==> config.mk <==
export PLATFORM = ihp-sg13g2
export DESIGN_NAME = seq_signed_divider
export DESIGN_NICKNAME = d
export VERILOG_FILES = /design/src/rtl/seq_signed_divider.sv
export SDC_FILE = /design/constraint.sdc
export NUM_CORES = 1
export LEC_CHECK = 0
export BUFFER_PORTS_ARGS = -buffer_cell sg13g2_buf_2
export CAP_MARGIN = 30
export CORE_UTILIZATION = 55
export DETAILED_ROUTE_END_ITERATION = 10
export PLACE_DENSITY = 0.78
export REMOVE_ABC_BUFFERS = 1
export SYNTH_ARGS = -nofsm -noshare
export SYNTH_HDL_FRONTEND = slang
export SYNTH_SLANG_ARGS = --single-unit
==> constraint.sdc <==
create_clock -name clk -period 1.3 [get_ports clk]
set_input_delay 0.065 -clock clk [delete_from_list [all_inputs] [get_ports clk]]
set_output_delay 0.065 -clock clk [all_outputs]
set_load 0.02 [all_outputs]
==> src/rtl/seq_signed_divider.sv <==
// rtl/seq_signed_divider.sv - multi-cycle signed restoring divider with start/done handshake
module seq_signed_divider #(
  parameter int WIDTH = 4
) (
  input  logic             clk,
  input  logic             rst,
  input  logic             start,
  input  logic [WIDTH-1:0] N_IN,
  input  logic [WIDTH-1:0] D_IN,
  output logic             busy,
  output logic             done,
  output logic [WIDTH-1:0] Q_OUT,
  output logic [WIDTH-1:0] R_OUT,
  output logic             dbz,
  output logic             ovf
);

  localparam int CW = $clog2(WIDTH + 1);

  typedef enum logic [1:0] {IDLE, RUN, FIX} state_t;

  state_t state_q, state_d;

  // |D| keeps an extra bit so the shifted partial remainder compares cleanly.
  // |N| fits WIDTH bits unsigned: the most-negative value maps to 2^(WIDTH-1).
  logic [WIDTH:0]   dmag_q, dmag_d;
  logic [WIDTH-1:0] rem_q, rem_d;
  logic [WIDTH-1:0] quo_q, quo_d;
  logic [CW-1:0]    cnt_q, cnt_d;
  logic             sign_n_q, sign_n_d;
  logic             sign_q_q, sign_q_d;
  logic             dz_q, dz_d;
  logic             ov_q, ov_d;

  logic [WIDTH-1:0] q_out_q, q_out_d;
  logic [WIDTH-1:0] r_out_q, r_out_d;
  logic             dbz_q, dbz_d;
  logic             ovf_q, ovf_d;
  logic             done_q, done_d;

  logic [WIDTH:0]   rem_sh;
  logic [WIDTH-1:0] nmag;
  logic [WIDTH-1:0] dabs;

  // Next-state, restoring step and sign correction.
  always_comb begin
    state_d  = state_q;
    dmag_d   = dmag_q;
    rem_d    = rem_q;
    quo_d    = quo_q;
    cnt_d    = cnt_q;
    sign_n_d = sign_n_q;
    sign_q_d = sign_q_q;
    dz_d     = dz_q;
    ov_d     = ov_q;
    q_out_d  = q_out_q;
    r_out_d  = r_out_q;
    dbz_d    = dbz_q;
    ovf_d    = ovf_q;
    done_d   = 1'b0;

    nmag   = N_IN[WIDTH-1] ? -N_IN : N_IN;
    dabs   = D_IN[WIDTH-1] ? -D_IN : D_IN;
    rem_sh = {rem_q, quo_q[WIDTH-1]};

    unique case (state_q)
      IDLE: begin
        if (start) begin
          state_d  = RUN;
          sign_n_d = N_IN[WIDTH-1];
          sign_q_d = N_IN[WIDTH-1] ^ D_IN[WIDTH-1];
          dmag_d   = {1'b0, dabs};
          quo_d    = nmag;
          rem_d    = '0;
          cnt_d    = CW'(WIDTH);
          dz_d     = (D_IN == '0);
          ov_d     = (N_IN == {1'b1, {(WIDTH-1){1'b0}}}) && (D_IN == '1);
        end
      end
      RUN: begin
        // With a zero divisor every step subtracts nothing, so rem ends as |N|
        // and the quotient register fills with ones.
        if (rem_sh >= dmag_q) begin
          rem_d = WIDTH'(rem_sh - dmag_q);
          quo_d = {quo_q[WIDTH-2:0], 1'b1};
        end else begin
          rem_d = rem_sh[WIDTH-1:0];
          quo_d = {quo_q[WIDTH-2:0], 1'b0};
        end
        cnt_d = cnt_q - 1'b1;
        if (cnt_q == CW'(1)) begin
          state_d = FIX;
        end
      end
      FIX: begin
        q_out_d = dz_q ? '1 : (sign_q_q ? -quo_q : quo_q);
        r_out_d = sign_n_q ? -rem_q : rem_q;
        dbz_d   = dz_q;
        ovf_d   = ov_q;
        done_d  = 1'b1;
        state_d = IDLE;
      end
      default: state_d = IDLE;
    endcase
  end

  // State and datapath registers; reset wins over any request.
  always_ff @(posedge clk) begin
    if (rst) begin
      state_q  <= IDLE;
      dmag_q   <= '0;
      rem_q    <= '0;
      quo_q    <= '0;
      cnt_q    <= '0;
      sign_n_q <= 1'b0;
      sign_q_q <= 1'b0;
      dz_q     <= 1'b0;
      ov_q     <= 1'b0;
      q_out_q  <= '0;
      r_out_q  <= '0;
      dbz_q    <= 1'b0;
      ovf_q    <= 1'b0;
      done_q   <= 1'b0;
    end else begin
      state_q  <= state_d;
      dmag_q   <= dmag_d;
      rem_q    <= rem_d;
      quo_q    <= quo_d;
      cnt_q    <= cnt_d;
      sign_n_q <= sign_n_d;
      sign_q_q <= sign_q_d;
      dz_q     <= dz_d;
      ov_q     <= ov_d;
      q_out_q  <= q_out_d;
      r_out_q  <= r_out_d;
      dbz_q    <= dbz_d;
      ovf_q    <= ovf_d;
      done_q   <= done_d;
    end
  end

  assign busy  = (state_q != IDLE);
  assign done  = done_q;
  assign Q_OUT = q_out_q;
  assign R_OUT = r_out_q;
  assign dbz   = dbz_q;
  assign ovf   = ovf_q;

endmodule

==> flow_metrics.env, run 1 <==
export IMPL_post_cts_setup_buffers=0
export IMPL_clock_root_buffer="buf_4"
export IMPL_place_gp_congestion=0.454
export IMPL_syn_mean_instance_area_um2=15.3
export IMPL_yosys_most_used_dff="dfrbpq_1"
export IMPL_total_power_mw=2.10
export IMPL_cp_class="register to register"
export IMPL_period_share=0.873
export IMPL_timing_critical_path_required_ps=1410
export IMPL_wire_per_inst_um=19.0
export IMPL_worstSkewPairLatency_ps=220
export IMPL_placement_rows=19
export IMPL_grt_setup_unrepaired="no"
export IMPL_ir_drop_mv=9.70
export IMPL_synth_seq_area_share=0.489
export IMPL_outcome="finished, final reports clean"
export IMPL_hp_class="primary input to register"
export IMPL_worst_path_max_fanout=8
export IMPL_cts_inserted_buffers=9
export IMPL_cellLeakagePower_nw=117
export IMPL_r2r_cells=5
export IMPL_chipHeight_um=111
export IMPL_area_of_the_mapped_netlist_um2=3210
export IMPL_final_area_um2=3790
export IMPL_design_final_nets=289
export IMPL_cts_tree="done"
export IMPL_synth_yosys_warnings=1
export IMPL_timing_critical_path_cells="or2_1 > or2_1 > buf_1 > mux2_1 > nor2b_1"
export IMPL_worst_slew_pin_slew_ps=269
export IMPL_worst_path_largest_cell_delay_ps=260
export IMPL_grt_antenna_before_repair=0
export IMPL_internal_power_mw=1.72
export IMPL_die_area_um2=12400
export IMPL_yosysTopAreaCellShare=0.489
export IMPL_ctsResizeCount=0
export IMPL_drt_iter0_drc=78
export IMPL_track_usage=0.0649
export IMPL_antenna_cells=0
export IMPL_fin_cells=276
export IMPL_port_buffers=22
export IMPL_total_switching_power_uw=373
export IMPL_worst_hold_slack_ps=62.7
export IMPL_drv_max_cap_violation_count=0
export IMPL_fin_setup_tns_ps=0
export IMPL_grt_overflow_total=0
export IMPL_period_minus_slack_ps=1130
export IMPL_largest_net_degree_at_the_start_of_global_routing=9
export IMPL_hold_buffers=0
export IMPL_pwr_share_comb=0.095
export IMPL_die_width_um=111
export IMPL_p_clk_frac=0.231
export IMPL_first_pass_iters=4
export IMPL_route_vias_total=1513
export IMPL_synthToLayoutAreaGrowth_pct=18.3
export IMPL_placed_cell_area_um2=3660
export IMPL_power_share_switching=0.178
export IMPL_grt_pass1_vias=1541
export IMPL_post_place_cells=267
export IMPL_clk_pin_slew_worst_paths_ps=40
export IMPL_vias_per_cell=5.48
export IMPL_final_cell_mix="dfrbpq_1 (32), tiehi (32), nor2_1 (32), buf_2 (23), nand2_1 (21)"
export IMPL_netlist_top_cells_area="dfrbpq_1 (49%), nor2_1 (7.2%), nor3_1 (5.1%)"
export IMPL_routed_wirelength_um=5230
export IMPL_route_detailed_drc=0
export IMPL_netlist_cell_type_count=28
export IMPL_fanout_violations=0
export IMPL_synth_seq_cells=32
export IMPL_detail_route_antenna_nets=0
export IMPL_cts_num_sinks=32
export IMPL_post_synth_inst_count=209
export IMPL_crit_slowest_cell="dfrbpq_1"
export IMPL_power_density_nw_per_um2=553
export IMPL_end_kind="register"
export IMPL_top_level_pins=23
export IMPL_seq_power_share=0.674
export IMPL_path_common_cell="or2_1"
export IMPL_core_region_area_um2=5450
export IMPL_start_kind="register"
export IMPL_nFillCells=284
export IMPL_hold_viol=0
export IMPL_dp_final_hpwl_um=4050
export IMPL_hold_depth=3
export IMPL_timing_max_transition_violations_final=0
export IMPL_worst_path_arrival_ps=1240
export IMPL_grt_pass1_wl_um=8850
export IMPL_htree_levels=3
export IMPL_slew_limit_headroom=0.893
export IMPL_maximum_operating_frequency_ghz=0.881
export IMPL_setup_failing_eps_final=0
export IMPL_num_tap_cells=0
export IMPL_initial_utilization=0.589
export IMPL_fin_skew_ps=6.69
export IMPL_clk_path_buf_depth=2
export IMPL_final_layout_size_suffix_gt1_frac=0.130
export IMPL_leading_area_contributor_after_synthesis="dfrbpq_1"
==> path summary, 6_finish.rpt <==
check | start | to | slack (ps)
setup / recovery | state_q[1] | dmag_q[0] | 170
hold / removal | rst | state_q[1] | 60
setup reg to reg | state_q[1] | dmag_q[0] | 170
hold reg to reg | ov_q | ovf | 300
==> layer usage <==
metal	part of all wire	wire length, um	track usage	vias up
Metal3	0.41	2170	0.0959	41
Metal1	-	-	-	830
Metal4	0.043	224	0	0
Metal2	0.54	2840	0.174	642
Metal5	0	0	0	-
==> registers in the layout, indices dropped and copies added (netlist names) <==
signal    flops
Q_OUT         4
done          1
quo_q         4
sign_n_q      1
cnt_q         3
ov_q          1
dz_q          1
rem_q         4
dmag_q        4
state_q       2
ovf           1
R_OUT         4
sign_q_q      1
dbz           1
==> cells by family after synthesis <==
group,Yosys count,synth area share
XOR/XNOR,13,0.0589
flip-flops,32,0.489
buffers and inverters,21,0.0430
multiplexers,3,0.0170
AO/OA/AOI/OAI,33,0.110
other,1,0.00226
AND/OR/NAND/NOR,106,0.280
==> metrics by stage <==
step | utilization | setup WS (ps)
floorplan | - | 227
global placement | 0.672 | 163
detailed placement | 0.672 | 171
CTS | 0.696 | 152
global route | 0.696 | 64.5
finish | 0.696 | 165
==> critical path, delay by kind of cell (launching register included) <==
family / cells / cell delay (ps)
flops: 1 / 260
simple gates: 3 / 360
buf+inv: 1 / 200
mux: 1 / 190
==> Yosys cell counts (4+ instances only) <==
| cell type | number |
|---|---|
| nand4_1 | 4 |
| dfrbpq_1 | 32 |
| nor3_1 | 18 |
| inv_1 | 12 |
| xnor2_1 | 8 |
| nor2_1 | 32 |
| o21ai_1 | 8 |
| a21oi_1 | 10 |
| nor2b_1 | 8 |
| xor2_1 | 5 |
| a22oi_1 | 5 |
| buf_1 | 8 |
| nand2_1 | 21 |
| nand3_1 | 5 |
| a21o_1 | 6 |
| nand2b_1 | 5 |
==> power groups by stage <==
stage,Combinational [mW],Sequential (mW),Clock [mW]
after floorplan,0.132,1.42,0
after global placement,0.195,1.43,0
after detailed placement,0.197,1.43,0
after CTS,0.199,1.41,0.498
after global routing,0.224,1.42,0.544
final,0.200,1.41,0.485
==> final cells by class <==
| cell class | instances | area (um^2) | share of cell area |
|---|---|---|---|
| timing repair buffer | 36 | 303 | 0.0799 |
| tie | 32 | 232 | 0.0612 |
| multi-input combinational | 155 | 1490 | 0.394 |
| inverter | 12 | 65.3 | 0.0172 |
| clock buffer | 9 | 131 | 0.0344 |
| sequential | 32 | 1570 | 0.413 |
No activity file was read; power rests on OpenSTA's default activity.
==> inputs of run 2 (changes only) <==
--- a/config.mk
+++ b/config.mk
@@ -5,6 +5,7 @@
 export SDC_FILE = /design/constraint.sdc
 export NUM_CORES = 1
 export LEC_CHECK = 0
+export ABC_AREA = 1
 export BUFFER_PORTS_ARGS = -buffer_cell sg13g2_buf_2
 export CAP_MARGIN = 30
 export CORE_UTILIZATION = 55
==> run 2 against run 1 <==
Against the previous run: power rose by 6.4%; largest cell class unchanged; count of clock-buffer cells in the layout stayed put; final area fell by 5.0%; worst hold slack got worse by 12 ps; via count decreased by 2.9%.
==> flow_metrics.env, run 2 <==
export IMPL_ir_drop_mv=7.74
export IMPL_num_tap_cells=0
export IMPL_vias_per_cell=5.52
export IMPL_total_power_mw=2.23
export IMPL_grt_setup_unrepaired="no"
export IMPL_routed_wirelength_um=5250
export IMPL_place_gp_congestion=0.493
export IMPL_outcome="finished, final reports clean"
export IMPL_crit_slowest_cell="dfrbpq_1"
export IMPL_simple_gate_share_of_the_synthesized_area=0.178
export IMPL_netlist_top_cells_area="dfrbpq_1 (52%), o21ai_1 (8.4%), a21oi_1 (7.2%)"
export IMPL_synth_xor_area_frac=0.0479
export IMPL_synth_seq_cells=32
export IMPL_cellLeakagePower_nw=120
export IMPL_yosys_mux_area_fraction=0
export IMPL_yosysTopAreaCellShare=0.517
export IMPL_end_kind="register"
export IMPL_netlist_top_cells_count="dfrbpq_1 (32), o21ai_1 (28), inv_1 (27)"
export IMPL_nFillCells=284
export IMPL_placement_rows=19
export IMPL_initial_utilization=0.571
export IMPL_yosys_cell_count_top_type="dfrbpq_1"
export IMPL_timing_critical_path_cells="inv_1 > nand2_1 > nor2_1 > inv_2 > nor2_2 > nand3_1 > o21ai_1"
export IMPL_htree_levels=3
export IMPL_port_buffers=22
export IMPL_period_share=0.811
export IMPL_worst_slack_ps=246
export IMPL_power_density_nw_per_um2=620
export IMPL_detailedPlace_worstSlack_ps=265
export IMPL_synthToLayoutAreaGrowth_pct=18.8
export IMPL_detail_route_antenna_nets=0
export IMPL_drv_max_cap_violation_count=0
export IMPL_die_width_um=109
export IMPL_die_area_um2=11900
export IMPL_clk_pin_slew_worst_paths_ps=40
export IMPL_largest_net_degree_at_the_start_of_global_routing=9
export IMPL_grt_pass1_wl_um=8400
export IMPL_cts_num_sinks=32
export IMPL_synth_seq_area_share=0.517
export IMPL_antenna_cells=0
export IMPL_slew_limit_headroom=0.890
export IMPL_core_region_area_um2=5310
export IMPL_yosys_most_used_dff="dfrbpq_1"
export IMPL_setup_failing_eps_final=0
export IMPL_clock_root_buffer="buf_4"
export IMPL_fanout_violations=0
export IMPL_chipHeight_um=109
export IMPL_worst_slew_pin_slew_ps=276
export IMPL_drt_iter0_drc=122
export IMPL_area_of_the_mapped_netlist_um2=3030
export IMPL_track_usage=0.0640
export IMPL_hold_buffers=0
export IMPL_final_cell_mix="dfrbpq_1 (32), tiehi (32), o21ai_1 (28), inv_1 (27), a21oi_1 (24)"
export IMPL_critical_path_top_delay_family="simple AND/OR/NAND/NOR gates"
export IMPL_route_vias_total=1469
export IMPL_first_pass_iters=4
export IMPL_worst_path_max_fanout=8
export IMPL_synth_yosys_warnings=1
export IMPL_syn_mean_instance_area_um2=15.0
export IMPL_dp_final_hpwl_um=4110
export IMPL_period_minus_slack_ps=1050
export IMPL_top_level_pins=23
export IMPL_clk_path_buf_depth=2
export IMPL_grt_pass1_vias=1442
export IMPL_start_kind="register"
export IMPL_leading_area_contributor_after_synthesis="dfrbpq_1"
export IMPL_worst_path_arrival_ps=1140
export IMPL_hold_viol=0
export IMPL_maximum_operating_frequency_ghz=0.949
export IMPL_post_cts_setup_buffers=0
export IMPL_wire_per_inst_um=19.8
export IMPL_cts_inserted_buffers=9
export IMPL_timing_max_transition_violations_final=0
export IMPL_sequential_cell_area_um2=1570
export IMPL_netlist_cell_type_count=22
export IMPL_path_buf_inv=2
export IMPL_final_layout_size_suffix_gt1_frac=0.165
export IMPL_worstSkewPairLatency_ps=220
export IMPL_grt_overflow_total=0
export IMPL_grt_antenna_before_repair=0
export IMPL_multi_input_comb_area_um2=1250
export IMPL_cp_class="register to register"
export IMPL_compound_gate_portion_of_the_synthesized_area=0.186
export IMPL_fin_setup_tns_ps=0
export IMPL_cts_tree="done"
export IMPL_timing_critical_path_required_ps=1390
export IMPL_fin_skew_ps=7.38
export IMPL_post_synth_inst_count=202
export IMPL_design_final_nets=279
export IMPL_route_detailed_drc=0
export IMPL_combinational_family_with_the_most_area_after_synthesis="compound AO/OA/AOI/OAI gates"
export IMPL_ctsResizeCount=0
export IMPL_worst_path_largest_cell_delay_ps=210
export IMPL_hp_class="primary input to register"
-- run 2: changes by cell type in the layout (fill, tap and decap cells not counted), moves of 8 or more --
cell,delta
o21ai_1,+20
nor2_1,-18
inv_1,+15
a21oi_1,+14
nor3_1,-11
buf_1,-8
nor2b_1,-8
-- run 2: per-layer routing --
metal	wire, um	track usage	up-vias
Metal5	0	0	-
Metal4	200	0	0
Metal3	2220	0.0942	36
Metal2	2840	0.173	635
Metal1	-	-	798
-- run 2: final cells by class --
class / count / area share
Sequential cell: 32 / 0.435
Multi-Input combinational cell: 134 / 0.347
Timing Repair Buffer: 28 / 0.0680
Tie cell: 32 / 0.0645
Inverter: 31 / 0.0489
Clock buffer: 9 / 0.0363
-- run 2: worst paths after layout --
path | startpoint | to | slack (ps) | cells after the start
setup reg to reg | state_q[0] | dmag_q[2] | 250 | 7
setup / recovery | state_q[0] | dmag_q[2] | 250 | 7
hold reg to reg | cnt_q[1] | cnt_q[1] | 310 | 2
hold / removal | D_IN[0] | dmag_q[0] | 50 | 3
-- run 2: stage by stage --
step,instance area [um^2],cells,hold slack [ps],util
final,3600,266,50.5,0.678
after global routing,3600,266,48.7,0.678
after CTS,3600,266,42.4,0.678
after detailed placement,3470,257,273,0.654
after floorplan,3230,229,118,-
after global placement,3470,257,277,0.654
-- run 2: power breakdown --
| group | internal, mW | switching (mW) | total, mW |
|---|---|---|---|
| logic | 0.104 | 0.196 | 0.300 |
| clock network | 0.253 | 0.227 | 0.479 |
| registers | 1.42 | 0.0349 | 1.45 |
-- run 2: logic make-up after synthesis --
family | Yosys count
AO/OA/AOI/OAI | 60
XOR/XNOR | 10
buffers and inverters | 35
flip-flops | 32
other | 1
AND/OR/NAND/NOR | 64
-- run 2: worst min-delay path, cell delays in order --
cell	delay, ps
buf_2	70
nand2_1	50
o21ai_1	50
==> inputs of run 3 (changes only) <==
==> constraint.sdc (replaced) <==
create_clock -name clk -period 1.04 [get_ports clk]
set_input_delay 0.052 -clock clk [delete_from_list [all_inputs] [get_ports clk]]
set_output_delay 0.052 -clock clk [all_outputs]
set_load 0.02 [all_outputs]
==> run 3 against run 2 <==
Against the previous run: final area rose by 3.2%; critical path type unchanged; maximum frequency rose by 11%; critical path depth rose by 3; largest cell class unchanged; cell count rose by 4.5%; clock skew fell by 2.1 ps; sequential share of layout area fell by 1.2 points.
==> flow_metrics.env, run 3 (synthesis results as in run 2) <==
export IMPL_core_region_area_um2=5310
export IMPL_worst_path_largest_cell_delay_ps=200
export IMPL_drt_iter0_drc=72
export IMPL_clock_root_buffer="buf_4"
export IMPL_place_gp_congestion=0.482
export IMPL_worst_slack_ps=93.2
export IMPL_critical_path_cell_count=10
export IMPL_synthToLayoutAreaGrowth_pct=22.6
export IMPL_initial_utilization=0.571
export IMPL_grt_antenna_before_repair=0
export IMPL_grt_pass1_vias=1493
export IMPL_r2r_cells=10
export IMPL_routed_wirelength_um=5060
export IMPL_timing_max_transition_violations_final=0
export IMPL_antenna_cells=0
export IMPL_hold_depth=2
export IMPL_worst_path_max_fanout=6
export IMPL_placement_rows=19
export IMPL_detail_route_antenna_nets=0
export IMPL_period_share=0.910
export IMPL_grt_overflow_total=0
export IMPL_final_layout_size_suffix_gt1_frac=0.187
export IMPL_cts_tree="done"
export IMPL_die_area_um2=11900
export IMPL_worst_path_arrival_ps=1040
export IMPL_track_usage=0.0634
export IMPL_port_buffers=22
export IMPL_cp_class="register to register"
export IMPL_setup_failing_eps_final=0
export IMPL_power_share_switching=0.204
export IMPL_internal_power_mw=2.25
export IMPL_worst_slew_pin_slew_ps=296
export IMPL_route_detailed_drc=0
export IMPL_clk_path_buf_depth=2
export IMPL_final_cell_mix="tiehi (32), dfrbpq_1 (28), o21ai_1 (28), inv_1 (27), a21oi_1 (24)"
export IMPL_path_buf_inv=2
export IMPL_slew_limit_headroom=0.882
export IMPL_period_minus_slack_ps=947
export IMPL_worstSkewPairLatency_ps=220
export IMPL_top_level_pins=23
export IMPL_clk_pin_slew_worst_paths_ps=40
export IMPL_grt_pass1_wl_um=8150
export IMPL_cts_num_sinks=32
export IMPL_total_switching_power_uw=576
export IMPL_pwr_share_comb=0.147
export IMPL_crit_slowest_cell="dfrbpq_2"
export IMPL_p_clk_frac=0.211
export IMPL_drv_max_cap_violation_count=0
export IMPL_seq_power_share=0.642
export IMPL_timing_critical_path_cells="inv_4 > nor2_2 > o21ai_1 > nand2_1 > nand2_2 > nand2_2 > nand2_2 > buf_2 > nor2_2 > nor3_2"
export IMPL_most_common_library_cell_in_the_layout_ignoring_fill_and_taps="tiehi"
export IMPL_path_common_cell="nand2_2"
export IMPL_num_tap_cells=0
export IMPL_fanout_violations=0
export IMPL_die_width_um=109
export IMPL_end_kind="register"
export IMPL_fin_setup_tns_ps=0
export IMPL_power_density_nw_per_um2=760
export IMPL_route_vias_total=1462
export IMPL_hp_class="primary input to register"
export IMPL_design_final_nets=291
export IMPL_fin_skew_ps=5.24
export IMPL_htree_levels=3
export IMPL_detailedPlace_worstSlack_ps=63.5
export IMPL_timing_critical_path_required_ps=1140
export IMPL_chipHeight_um=109
export IMPL_ir_drop_mv=6.50
export IMPL_critical_path_top_delay_family="simple AND/OR/NAND/NOR gates"
export IMPL_vias_per_cell=5.26
export IMPL_hold_buffers=0
export IMPL_maximum_operating_frequency_ghz=1.06
export IMPL_hold_viol=0
export IMPL_largest_net_degree_at_the_start_of_global_routing=9
export IMPL_cellLeakagePower_nw=112
export IMPL_start_kind="register"
export IMPL_wire_per_inst_um=18.2
export IMPL_first_pass_iters=4
export IMPL_dp_final_hpwl_um=3900
export IMPL_outcome="finished, final reports clean"
export IMPL_cts_inserted_buffers=9
[run 3: cell type report]
type | count | area [um^2]
repair buffers | 40 | 332
tie cells | 32 | 232
fillers | 287 | 1590
flip-flops and latches | 32 | 1570
clock buffers | 9 | 131
multi-input cells | 134 | 1270
inverters | 31 | 180
[run 3: per-stage QoR]
stage | area, um^2 | instances | total power [mW] | hold WS (ps) | utilization
4_1_cts | 3660 | 274 | 2.80 | 6.56 | 0.689
2_1_floorplan | 3230 | 229 | 2.09 | 105 | -
3_3_place_gp | 3530 | 265 | 2.20 | 236 | 0.664
3_5_place_dp | 3530 | 265 | 2.21 | 239 | 0.664
6_report | 3720 | 278 | 2.82 | 9.44 | 0.700
5_1_grt | 3720 | 278 | 2.96 | 2.65 | 0.700
[run 3: worst reg2reg max path, stage by stage (launching register included)]
cell and delay, ps:
dfrbpq_2 200, inv_4 30, nor2_2 30, o21ai_1 110, nand2_1 90, nand2_2 50, nand2_2 50, nand2_2 70
buf_2 90, nor2_2 30, nor3_2 80
[run 3: path summary, 6_finish.rpt]
path / end / slack, ps / start
worst min register to register: ovf / 310 / ov_q
worst max-delay path: quo_q[0] / 90 / dmag_q[0]
worst max register to register: quo_q[0] / 90 / dmag_q[0]
worst min-delay path: quo_q[3] / 9 / rst
[run 3: repair_timing]
action	CTS	global route
setup buffers	0	4
setup endpoints to repair	0	8
gates resized for setup	0	10
endpoints found under the hold margin	0	0
[run 3: per-layer routing]
metal   vias up  routed length [um]  global-route usage
Metal3       23                2140              0.0989
Metal2      613                2830               0.163
Metal5        -                   0                   0
Metal4        0                  94                   0
Metal1      826                   -                   -
[run 3: power groups by stage]
stage | clock network, mW | registers [mW] | logic [mW]
2_1_floorplan | 0 | 1.83 | 0.263
3_3_place_gp | 0 | 1.82 | 0.374
3_5_place_dp | 0 | 1.83 | 0.378
4_1_cts | 0.615 | 1.81 | 0.380
5_1_grt | 0.670 | 1.82 | 0.472
6_report | 0.596 | 1.81 | 0.416
